[config.mk]
export PLATFORM = ihp-sg13g2
export DESIGN_NAME = fpu_result_collector
export DESIGN_NICKNAME = d
export VERILOG_FILES = /design/src/rtl/fpu_result_collector.sv
export SDC_FILE = /design/constraint.sdc
export NUM_CORES = 1
export LEC_CHECK = 0
export BUFFER_PORTS_ARGS = -buffer_cell sg13g2_buf_2
export CAP_MARGIN = 20
export CORE_MARGIN = 24
export CORE_UTILIZATION = 50
export CTS_CLUSTER_SIZE = 4
export DETAILED_ROUTE_END_ITERATION = 8
export PLACE_DENSITY = 0.83
export SETUP_SLACK_MARGIN = 0.15
export SLEW_MARGIN = 30
export SYNTH_ARGS = -nofsm -noshare
export SYNTH_HDL_FRONTEND = slang
export SYNTH_SLANG_ARGS = --single-unit
[constraint.sdc]
create_clock -name clk -period 3.2 [get_ports clk]
set_input_delay 0.64 -clock clk [delete_from_list [all_inputs] [get_ports clk]]
set_output_delay 0.64 -clock clk [all_outputs]
set_load 0.02 [all_outputs]
[src/rtl/fpu_result_collector.sv]
`default_nettype none
// ============================================================================
// Module   : fpu_result_collector
// Purpose  : Writeback collection stage of the FPU. Arbitrates the result
//            handshakes of the execution units by fixed priority (index 0
//            highest), buffers the winning result and its destination tag
//            in a 2-entry FIFO, and presents the head entry to register-file
//            writeback. Holds the sticky exception flags (fflags), which
//            accumulate as each result commits (pops) and which software
//            can overwrite through a CSR write port.
// Ports    : clk, reset           - clock, asynchronous active-high reset
//            unit_valid/ready     - per-unit result handshake
//            unit_result/flags/
//            unit_rd/unit_rd_int  - per-unit result payload
//            valid_out/ready_in   - writeback handshake
//            result_out/rd_out/
//            rd_int_out           - head entry payload (registered)
//            csr_we/csr_wdata     - fflags write port
//            fflags               - current sticky flags {NV,DZ,OF,UF,NX}
// Revision : 1.0 - initial release
// ============================================================================
module fpu_result_collector #(
    parameter int N_UNITS = 4,
    parameter int DEPTH   = 2
) (
    input  logic                  clk,
    input  logic                  reset,
    input  logic [N_UNITS-1:0]    unit_valid,
    output logic [N_UNITS-1:0]    unit_ready,
    input  logic [32*N_UNITS-1:0] unit_result,
    input  logic [5*N_UNITS-1:0]  unit_flags,
    input  logic [5*N_UNITS-1:0]  unit_rd,
    input  logic [N_UNITS-1:0]    unit_rd_int,
    output logic                  valid_out,
    input  logic                  ready_in,
    output logic [31:0]           result_out,
    output logic [4:0]            rd_out,
    output logic                  rd_int_out,
    input  logic                  csr_we,
    input  logic [4:0]            csr_wdata,
    output logic [4:0]            fflags
);

    typedef struct packed {
        logic [31:0] result;
        logic [4:0]  flags;
        logic [4:0]  rd;
        logic        rd_int;
    } entry_t;

    localparam entry_t c_entry_zero = '0;

    // Storage and control state
    entry_t      mem_q [DEPTH];
    entry_t      mem_d [DEPTH];
    logic        wr_ptr_q, wr_ptr_d;
    logic        rd_ptr_q, rd_ptr_d;
    logic [1:0]  count_q,  count_d;

    // Registered head copy feeding the outputs
    entry_t      head_q,   head_d;
    logic        valid_q,  valid_d;
    logic [4:0]  fflags_q, fflags_d;

    // Arbitration / handshake wires
    logic [N_UNITS-1:0] grant;
    entry_t             push_entry;
    logic               full;
    logic               push;
    logic               pop;
    logic               found;

    assign full = (count_q == 2'd2);

    // Fixed-priority grant; the same loop captures the winner's payload so
    // no encoded index is needed.
    always_comb begin
        grant      = '0;
        push_entry = c_entry_zero;
        found      = 1'b0;
        for (int i = 0; i < N_UNITS; i++) begin
            if (unit_valid[i] && !found) begin
                found             = 1'b1;
                grant[i]          = 1'b1;
                push_entry.result = unit_result[32*i +: 32];
                push_entry.flags  = unit_flags[5*i +: 5];
                push_entry.rd     = unit_rd[5*i +: 5];
                push_entry.rd_int = unit_rd_int[i];
            end
        end
    end

    // Ready is gated by reset directly so no unit sees an accept while the
    // FIFO is being cleared asynchronously.
    assign unit_ready = grant & {N_UNITS{!full && !reset}};
    assign push       = |(unit_valid & unit_ready);
    assign pop        = valid_q && ready_in;

    always_comb begin
        mem_d    = mem_q;
        wr_ptr_d = wr_ptr_q;
        rd_ptr_d = rd_ptr_q;
        count_d  = count_q;
        head_d   = head_q;
        valid_d  = valid_q;
        fflags_d = fflags_q;

        if (push) begin
            mem_d[wr_ptr_q] = push_entry;
            wr_ptr_d        = wr_ptr_q + 1'b1;
        end
        if (pop) begin
            rd_ptr_d = rd_ptr_q + 1'b1;
        end

        case ({push, pop})
            2'b10:   count_d = count_q + 2'd1;
            2'b01:   count_d = count_q - 2'd1;
            default: count_d = count_q;
        endcase

        // The head register looks ahead at the next FIFO state so a result
        // pushed at an edge is visible right after that edge. When the FIFO
        // drains, the head keeps its last value (deterministic don't-care).
        valid_d = (count_d != 2'd0);
        if (count_d != 2'd0) begin
            head_d = mem_d[rd_ptr_d];
        end

        // A CSR write replaces the sticky flags but still merges the flags of
        // a result committing in the same cycle.
        if (csr_we) begin
            fflags_d = csr_wdata | (pop ? head_q.flags : 5'd0);
        end else if (pop) begin
            fflags_d = fflags_q | head_q.flags;
        end
    end

    always_ff @(posedge clk or posedge reset) begin
        if (reset) begin
            for (int k = 0; k < DEPTH; k++) begin
                mem_q[k] <= c_entry_zero;
            end
            wr_ptr_q <= 1'b0;
            rd_ptr_q <= 1'b0;
            count_q  <= 2'd0;
            head_q   <= c_entry_zero;
            valid_q  <= 1'b0;
            fflags_q <= 5'd0;
        end else begin
            for (int k = 0; k < DEPTH; k++) begin
                mem_q[k] <= mem_d[k];
            end
            wr_ptr_q <= wr_ptr_d;
            rd_ptr_q <= rd_ptr_d;
            count_q  <= count_d;
            head_q   <= head_d;
            valid_q  <= valid_d;
            fflags_q <= fflags_d;
        end
    end

    assign valid_out  = valid_q;
    assign result_out = head_q.result;
    assign rd_out     = head_q.rd;
    assign rd_int_out = head_q.rd_int;
    assign fflags     = fflags_q;

endmodule
`default_nettype wire

# After elaboration in Yosys (flattened, before gate mapping)
# Index checks and enable logic that the tools add are counted.
classes:
  n_addsub: 4
  order_cmp: 3
  n_eq_ne: 3
  n_mux: 22
  bitwise: 6
  reduce_logical: 14
op_table:
  columns: ["cell", "count"]
  rows:
  - ["43-bit two-way mux", 8]
  - ["86-bit bitwise mux", 1]
  - ["86-bit two-way mux", 1]
  - ["43-bit demux with 1-bit select", 1]
  - ["5-bit two-way mux", 3]
  - ["5-bit bitwise OR", 2]
  - ["4-bit bitwise AND", 2]
  - ["1-bit two-way mux", 7]
  - ["1-bit logical AND", 6]
  - ["1-bit logical NOT", 5]
  - ["2-bit equality test, second input constant", 2]
  - ["2-bit >= comparator, second input constant", 2]
  - ["1-bit NOT with 2-bit output", 2]
  - ["2-bit one-hot mux with 2 select lines", 1]
  - ["2-bit nonzero test", 2]
  - ["4-bit OR reduction", 1]
  - ["1-bit adder, second input constant", 2]
  - ["2-bit by 1-bit adder with 2-bit output, second input constant", 1]
  - ["2-bit by 1-bit equality test with 1-bit output, second input constant", 1]
  - ["2-bit by 1-bit < comparator with 1-bit output, second input constant", 1]
  - ["2-bit by 1-bit subtractor with 2-bit output, second input constant", 1]
word_totals:
  reg_bits: 139
  in_bits: 185
  output_inout_bits: 48
  elab_cells: 69

# Logic depth before layout (Yosys ltp)
# Gate-level depths: netlist (run 1).
logic_depth:
  depth_word: 17
  mapped_depth: 9
  mapped_depth_nobuf: 6

# Worst setup path before layout (run 1)
# No wires, ideal clock.
synth_path:
  path_type: "input to output"
  startpoint: "input unit_valid[1]"
  endpoint: "output unit_ready[1]"
  arrival_time_ns: 1.374
  required_ns: 2.560
  slack_ns: 1.186
  cell_stages: 5
  n_path_buf: 3
  cell_sequence: "buf_8 -> buf_1 -> buf_1 -> inv_1 -> nor4_1"
synth_between:
  elab_chain_len: 3
synth_lines:
  columns: ["element", "line", "source"]
  rows:
  - ["start: declaration", "28", "input logic [N_UNITS-1:0] unit_valid,"]
  - ["1-bit logical AND", "82", "if (unit_valid[i] && !found) begin"]
  - ["1-bit two-way mux", "82", null]
  - ["4-bit bitwise AND", "95", "assign unit_ready = grant & {N_UNITS{!full && !reset}};"]
  - ["end: declaration", "29", "output logic [N_UNITS-1:0] unit_ready,"]
# No other way between the ends.

# Final worst setup path (run 1)
# Same ends and word-level chain as after synthesis.

==> results of run 1 <==
synth_stat cells:
cell type	n	area, sq um
a21o_1	44	559
dfrbpq_1	139	6810
a21oi_1	129	1170
nor3_1	1	9.07
buf_4	12	174
nor4_2	1	21.8
inv_1	95	517
nand3_1	129	1170
or2_2	1	10.9
nand2b_1	1	9.07
xnor2_1	3	43.5
buf_8	6	142
a21oi_2	1	14.5
nor3_2	1	16.3
a221oi_1	5	72.6
o21ai_1	87	789
buf_2	24	218
nand3b_1	43	546
nand2_1	88	639
nor4_1	4	43.5
or2_1	1	9.07
nor2_2	1	10.9
or3_1	1	12.7
xor2_1	1	14.5
and2_1	89	807
and3_1	2	25.4
buf_16	4	181
buf_1	84	610
a22oi_1	44	477
or4_1	2	29.0
inv_2	1	7.26
nor2b_1	50	454
nor2_1	2	14.5
layout by cell type, fill, tap and decap left out:
cell type  synthesis  routed
nand2b_1           1       1
xnor2_1            3       3
buf_1             84     139
and2_1            89      89
xor2_1             1       1
a21oi_2            1       1
inv_1             95     105
buf_16             4      16
nor2b_1           50      50
nor3_2             1       1
buf_8              6      33
buf_2             24     236
or4_1              2       2
or3_1              1       1
nand3b_1          43      43
nor4_2             1       1
or2_1              1       1
and3_1             2       2
nor4_1             4       4
nand3_1          129     129
a22oi_1           44      44
or2_2              1       1
nor2_2             1       1
a21oi_1          129     129
nand2_1           88      88
inv_2              1       2
dfrbpq_1         139     139
nor3_1             1       1
nor2_1             2       2
o21ai_1           87      87
a221oi_1           5       5
a21o_1            44      44
cells by family (layout without fill, tap and decap cells):
kind of cell / count (synthesis) / in the layout / synth area share (%)
compound gates: 310 / 310 / 19.7
xor+xnor: 4 / 4 / 0.372
buf+inv: 226 / 531 / 11.8
flops: 139 / 139 / 43.6
simple gates: 417 / 417 / 24.5
area by class of cell:
cell class                 count  area (sq um)
timing repair buffer         375          3150
sequential                   139          6810
clock inverter                11          59.9
fill                        1612         11700
multi-input combinational    731          6970
inverter                      96           526
clock buffer                  49          1500
critical path: stages:
cell and delay [ps]:
buf_2 80, buf_1 150, buf_1 210, inv_1 60, nor4_1 270, buf_2 180
stage by stage:
step           utilization (%)  instances  hold slack, ps
2_1_floorplan                -       1096             268
3_3_place_gp              56.8       1341             279
3_5_place_dp              56.8       1341             285
4_1_cts                   61.9       1401             292
5_1_grt                   61.9       1401             313
6_report                  61.9       1401             289
final timing paths:
check / start / endpoint / slack [ps] / cells after the start
setup / recovery: unit_valid[1] / unit_ready[1] / 960 / 6
hold / removal: result_out[10]$_DFFE_PP0P_ / result_out[10]$_DFFE_PP0P_ / 290 / 2
setup reg to reg: count_q[1]$_DFF_PP0_ / result_out[4]$_DFFE_PP0P_ / 1220 / 7
hold reg to reg: result_out[10]$_DFFE_PP0P_ / result_out[10]$_DFFE_PP0P_ / 290 / 2
max in group asynchronous: reset / mem_q[72]$_DFF_PP0_ / 1910 / 5
min in group asynchronous: reset / count_q[1]$_DFF_PP0_ / 570 / 2
power groups by stage:
stage	registers (mW)	logic (mW)	clock network (mW)
floorplan	3.66	2.10	0
global route	3.74	3.05	2.23
finish	3.69	2.76	2.13
detailed placement	3.71	2.72	0
CTS	3.70	2.74	2.13
global placement	3.70	2.63	0
layer usage:
metal | vias up | track usage, %
Metal3 | 311 | 16.3
Metal2 | 4017 | 27.0
Metal5 | - | 0
Metal4 | 0 | 0
Metal1 | 4399 | -
state kept, by name, summed over array words and instances, names as in the netlist:
signal	count
rd_ptr_q	1
rd_out	5
fflags	5
head_q	5
valid_out	1
result_out	32
mem_q	86
count_q	2
wr_ptr_q	1
rd_int_out	1
==> impl_metrics.json, run 1 <==
{
  "report.final.hold_viol_count": 0,
  "tritoncts": "built",
  "cts.root.buffer_cell": "buf_8",
  "antennaDiodeCount": 0,
  "p_int_mw": 6.05,
  "arrival_ps": 1600,
  "drive_gt1_share_pct": 20.8,
  "wl_metal2_um": 21500,
  "syn_area_sq_mm": 0.0156,
  "cp-start-kind": "input pin",
  "grt_pass1_wl_um": 61500,
  "drt_iter0_drc": 536,
  "power_leakage_nw": 862,
  "pwr_density_cell_mw_per_mm2": 451,
  "timing.fmax_ghz": 0.447,
  "pwr-share-seq_pct": 43.1,
  "post_cts_resized": 0,
  "clock_latency_ps": 370,
  "hold_class": "flop to flop",
  "routabilityCongestion": 0.569,
  "ir_drop_mv": 5.05,
  "start_util_pct": 50.9,
  "final_max_slew_viol_count": 0,
  "power.total_mw": 8.58,
  "tap_cells": 0,
  "finalCritPeriodShare_pct": 69.9,
  "synth_nets": 1281,
  "num_io_pins": 233,
  "setup_viol": 0,
  "crit_type": "input pin to primary output",
  "viasPerCell": 6.23,
  "hpwl_um": 33200,
  "row_count": 46,
  "layout.nets": 1577,
  "syn_inst": 1096,
  "portBuffers": 232,
  "wl_metal4_um": 1820,
  "postCtsHoldBufs": 0,
  "placed_area_sq_mm": 0.0175,
  "grt_start_max_net_pins": 17,
  "route.metal3.wl_um": 17500,
  "route.detailed.drc": 0,
  "crit_path_end_kind": "primary output",
  "grtUsageTotal_pct": 10.5,
  "path_clk_slew_ps": 20,
  "drv_fanout": 1,
  "post-cts-setup-buffers": 0,
  "die_w_um": 225,
  "fin_worst_skew_ps": 6.66,
  "min_period_ps": 2240,
  "vias": 8727,
  "die_h_um": 225,
  "dieArea_sq_mm": 0.0505,
  "crit_required_ps": 2560,
  "violations": "fanout limit",
  "maxCapViolCount": 0,
  "switching_share_pct": 29.4,
  "routed.top_layer": "Metal4",
  "rsz0062_at_grt": "no",
  "dr.pass1.iters": 4,
  "place_ws_ps": 740,
  "wl_um": 40800,
  "clock_sinks": 139,
  "coreArea_sq_mm": 0.0307,
  "flow.area_growth_from_synthesis_pct": 21.7,
  "outcome": "finished, violations left",
  "antenna_found_initial": 0,
  "syn_area_per_cell_sq_um": 14.3,
  "clkPwrFrac_pct": 24.8,
  "wl_per_cell_um": 29.1,
  "grt_pass1_vias": 8779,
  "worstMarginPinSlew_ps": 682,
  "ys_seq_area_share_pct": 43.6,
  "yosysUniqueCellTypes": 33,
  "fin_area_sq_mm": 0.0190,
  "ys_warn_count": 1,
  "cts_buffers": 49,
  "fin_setup_tns_ps": 0,
  "power.share.combinational_pct": 32.1,
  "clockBufferDepth": 3,
  "detail-route-antenna-nets": 0,
  "overflow": 0,
  "setup_ws_ps": 963,
  "synth-seq-cells": 139,
  "slew-limit-headroom_pct": 72.8,
  "power_switching_mw": 2.52,
  "h-tree-depth": 5,
  "worstPathMaxFanout": 8
}
No activity file was read; power rests on OpenSTA's default activity.
==> run 2, diff against run 1 <==
Settings changed: CORE_UTILIZATION 50 to 55, PLACE_DENSITY 0.83 to 0.86.
Clock period 3.2 ns to 2.09 ns, I/O delays scaled along.
==> run 2 against run 1 <==
- the run still ends with fanout limit unresolved
- sequential power up 53%
- sequential cell count is the same
- die area shrank 7.2%
- clock skew increased by 2.6 ps
- routed wire length up 0.80%
- setup slack got worse by 680 ps
- global-route usage increased by 0.90 points
- worst hold slack got worse by 32 ps
- utilization rose by 8.6 points
- register-to-register slack got worse by 820 ps
- critical path depth is the same
- largest cell class unchanged
==> impl_metrics.json, run 2 (same netlist as run 1, synthesis figures left out) <==
{
  "outcome": "finished, violations left",
  "violations": "fanout limit",
  "tap_cells": 0,
  "routabilityCongestion": 0.575,
  "final_max_slew_viol_count": 0,
  "slew-limit-headroom_pct": 83.5,
  "drive_gt1_share_pct": 21.7,
  "route.detailed.drc": 0,
  "wl_metal2_um": 21900,
  "finalCritPeriodShare_pct": 86.3,
  "power_leakage_nw": 642,
  "setup_ws_ps": 286,
  "wl_um": 41100,
  "grtUsageTotal_pct": 11.4,
  "post-cts-setup-buffers": 0,
  "hp-start": "csr_wdata[4]",
  "drt_iter0_drc": 724,
  "overflow": 0,
  "min_period_ps": 1800,
  "drv_fanout": 1,
  "num_io_pins": 233,
  "viasPerCell": 6.22,
  "clock_sinks": 139,
  "pwr_density_cell_mw_per_mm2": 687,
  "grt_pass1_wl_um": 62200,
  "rsz0062_at_grt": "no",
  "r2r_slack_ps": 400,
  "layout.nets": 1600,
  "final_common_cell": "buf_2",
  "dr.pass1.iters": 5,
  "fin_util_pct": 70.5,
  "setup_viol": 0,
  "tritoncts": "built",
  "grt_pass1_vias": 8819,
  "coreArea_sq_mm": 0.0274,
  "route.metal3.wl_um": 17300,
  "timing.fmax_ghz": 0.554,
  "die_h_um": 217,
  "wl_per_cell_um": 28.9,
  "place_ws_ps": 61.3,
  "clockBufferDepth": 3,
  "cts_buffers": 49,
  "hpwl_um": 32800,
  "start_util_pct": 57.1,
  "hold_class": "input pin to flop",
  "setup.worst_path.start": "unit_valid[1]",
  "cts.root.buffer_cell": "buf_8",
  "antennaDiodeCount": 0,
  "row_count": 43,
  "crit_type": "input pin to primary output",
  "report.final.hold_viol_count": 0,
  "crit_required_ps": 1670,
  "die_w_um": 217,
  "crit_path_end_kind": "primary output",
  "r2r-start": "count_q[1]$_DFF_PP0_",
  "maxCapViolCount": 0,
  "path_clk_slew_ps": 20,
  "h-tree-depth": 5,
  "cp-start-kind": "input pin",
  "detail-route-antenna-nets": 0,
  "register_area_sq_mm": 0.00681,
  "top_register": "mem_q",
  "final_cell_mix": "buf_2 (245), buf_1 (146), dfrbpq_1 (139)",
  "clock_latency_ps": 370,
  "postCtsHoldBufs": 0,
  "largest_reg_flops": 86,
  "worstMarginPinSlew_ps": 413,
  "multi_input_area_sq_mm": 0.00698,
  "ir_drop_mv": 9.03,
  "arrival_ps": 1390,
  "portBuffers": 232,
  "antenna_found_initial": 0,
  "flow.area_growth_from_synthesis_pct": 23.5,
  "fin_setup_tns_ps": 0,
  "fill_cells": 1336,
  "fin_worst_skew_ps": 9.25,
  "worstPathMaxFanout": 8,
  "grt_start_max_net_pins": 17,
  "wl_metal4_um": 1960,
  "post_cts_resized": 0,
  "vias": 8851,
  "dieArea_sq_mm": 0.0469,
  "timing.hold.ws_ps": 257
}
==> run 2: report_power, final <==
group | switching (mW) | total [mW] | internal, mW
registers | 0.301 | 5.64 | 5.34
logic | 2.61 | 4.34 | 1.72
clock network | 0.992 | 3.27 | 2.28
total | 3.90 | 13.3 | 9.35
==> run 2: final timing paths <==
check | to | cells past startpoint
hold / removal | fflags[4]$_DFFE_PP0P_ | 3
hold reg to reg | result_out[8]$_DFFE_PP0P_ | 2
max in group asynchronous | fflags[0]$_DFFE_PP0P_ | 6
min in group asynchronous | mem_q[5]$_DFF_PP0_ | 4
setup reg to reg | result_out[1]$_DFFE_PP0P_ | 8
setup / recovery | unit_ready[2] | 6
==> run 2: per-layer routing <==
layer   vias to the layer above  part of all wire (%)  GRT usage, %
Metal1                     4449                     -             -
Metal5                        -                     0             0
Metal4                        0                   4.8         0.500
Metal3                      290                    42          17.1
Metal2                     4112                    53          29.6
==> run 2: worst max-delay path, cell delays in order <==
cell	delay [ps]
buf_2	80
buf_1	140
nor2_1	300
buf_8	180
and3_1	150
buf_2	120
==> run 2: layout make-up <==
cell class	count	share of cell area, %
Multi-Input combinational cell	731	36.2
Sequential cell	139	35.3
Timing Repair Buffer	398	17.7
Clock buffer	49	7.79
Inverter	96	2.74
Clock inverter	11	0.310
==> run 2: metrics by stage <==
step	instances	power [mW]	cell area [sq um]
finish	1424	13.3	19300
global route	1424	13.9	19300
CTS	1424	13.2	19300
detailed placement	1364	9.91	17700
global placement	1364	9.77	17700
floorplan	1096	8.81	15600
==> run 3, diff against run 2 <==
Settings changed: CAP_MARGIN 20 to not set, PLACE_DENSITY 0.86 to 0.82.
==> run 3 against run 2 <==
- the run still ends with fanout limit unresolved
- first-iteration DRC count is 26% lower
- setup slack better by 37 ps
- register-to-register slack worse by 80 ps
- worst hold slack got worse by 0.93 ps
- final area decreased by 0.21%
- critical path depth is 1 higher
- global-route usage fell by 0.25 points
- clock power is essentially flat
- die area is the same
- maximum frequency is 2.1% higher
- largest cell class unchanged
==> impl_metrics.json, run 3 (same netlist as run 1, synthesis figures left out) <==
{
  "outcome": "finished, violations left",
  "violations": "fanout limit",
  "drt_iter0_drc": 534,
  "min_period_ps": 1770,
  "wl_per_cell_um": 28.0,
  "overflow": 0,
  "antenna_found_initial": 0,
  "register_area_sq_mm": 0.00681,
  "wl_um": 39900,
  "r2r_slack_ps": 320,
  "cts_buffers": 49,
  "die_w_um": 217,
  "vias": 8674,
  "ir_drop_mv": 9.01,
  "largest_reg_flops": 86,
  "grtUsageTotal_pct": 11.2,
  "crit_path_end_kind": "flop",
  "path_clk_slew_ps": 30,
  "routabilityCongestion": 0.566,
  "viasPerCell": 6.07,
  "cp-start-kind": "flop",
  "fin_setup_tns_ps": 0,
  "flow.area_growth_from_synthesis_pct": 23.3,
  "fill_cells": 1326,
  "dieArea_sq_mm": 0.0469,
  "pwr_density_cell_mw_per_mm2": 683,
  "grt_pass1_wl_um": 61400,
  "min_to": "fflags[1]$_DFFE_PP0P_",
  "setup_ws_ps": 323,
  "final_common_cell": "buf_2",
  "layout.nets": 1605,
  "timing.hold.ws_ps": 256,
  "final_cell_mix": "buf_2 (240), buf_1 (160), dfrbpq_1 (139)",
  "die_h_um": 217,
  "clockBufferDepth": 3,
  "r2r-end": "rd_out[4]$_DFFE_PP0P_",
  "worstPathMaxFanout": 8,
  "finalCritPeriodShare_pct": 84.5,
  "post_cts_resized": 0,
  "fin_worst_skew_ps": 6.83,
  "r2r-start": "count_q[1]$_DFF_PP0_",
  "tritoncts": "built",
  "antennaDiodeCount": 0,
  "clock_latency_ps": 370,
  "crit_type": "flop to flop",
  "whs_path_depth": 3,
  "hpwl_um": 32500,
  "row_count": 43,
  "ff2ff_path_depth": 7,
  "route.detailed.drc": 0,
  "placed_area_sq_mm": 0.0177,
  "drv_fanout": 1,
  "portBuffers": 232,
  "drive_gt1_share_pct": 20.9,
  "report.final.hold_viol_count": 0,
  "slew-limit-headroom_pct": 75.8,
  "place_ws_ps": 128,
  "tap_cells": 0,
  "cts.root.buffer_cell": "buf_8",
  "fin_area_sq_mm": 0.0193,
  "rsz0062_at_grt": "no",
  "worstMarginPinSlew_ps": 607,
  "top_register": "mem_q",
  "post-cts-setup-buffers": 0,
  "h-tree-depth": 5,
  "multi_input_area_sq_mm": 0.00697,
  "dr.pass1.iters": 5,
  "hp-start": "csr_wdata[1]",
  "hold_class": "input pin to flop",
  "setup_viol": 0,
  "clock_sinks": 139,
  "maxCapViolCount": 0,
  "coreArea_sq_mm": 0.0274,
  "detail-route-antenna-nets": 0,
  "grt_pass1_vias": 8797,
  "arrival_ps": 2010,
  "num_io_pins": 233,
  "final_max_slew_viol_count": 0,
  "power_leakage_nw": 643,
  "grt_start_max_net_pins": 17,
  "crit_required_ps": 2330,
  "start_util_pct": 57.1,
  "postCtsHoldBufs": 0,
  "timing.fmax_ghz": 0.566
}
==> run 3: how the worst max path moves through the flow <==
stage                                            end  slack [ps]            startpoint
after floorplan                        unit_ready[1]         520         unit_valid[1]
after CTS                  result_out[3]$_DFFE_PP0P_         360  count_q[1]$_DFF_PP0_
after global routing       result_out[4]$_DFFE_PP0P_         200  count_q[1]$_DFF_PP0_
after global placement    result_out[16]$_DFFE_PP0P_         200         unit_valid[1]
final                          rd_out[4]$_DFFE_PP0P_         320  count_q[1]$_DFF_PP0_
after detailed placement       head_q[7]$_DFFE_PP0P_         130         unit_valid[1]
==> run 3: per-stage QoR <==
stage | power, mW | instances | utilization, %
2_1_floorplan | 8.81 | 1096 | -
3_3_place_gp | 9.70 | 1369 | 64.6
3_5_place_dp | 9.85 | 1369 | 64.6
4_1_cts | 13.1 | 1429 | 70.4
5_1_grt | 13.8 | 1429 | 70.4
6_report | 13.2 | 1429 | 70.4
==> run 3: cell type report <==
cell class                 instances  share of cell area (%)
clock buffer                      49                    7.81
sequential                       139                    35.3
multi-input combinational        731                    36.2
timing repair buffer             403                    17.6
inverter                          96                    2.75
clock inverter                    11                   0.311
==> run 3: where the power goes <==
group	internal, mW	total (mW)	switching [mW]
clock network	2.28	3.26	0.978
registers	5.35	5.66	0.315
logic	1.68	4.24	2.55
==> run 3: per-layer routing <==
| metal | vias to the layer above | GRT usage (%) | wire length [um] |
|---|---|---|---|
| Metal1 | 4457 | - | - |
| Metal2 | 3990 | 28.8 | 21500 |
| Metal3 | 225 | 17.2 | 17200 |
| Metal4 | 2 | 0 | 1230 |
| Metal5 | - | 0 | 18 |
==> run 3: critical path: stages, from the launching register on <==
cell      delay (ps)
dfrbpq_1         220
nor2b_1          160
nor4_1           490
buf_4            280
buf_2            150
nand3_1          140
a22oi_1          120
o21ai_1           70
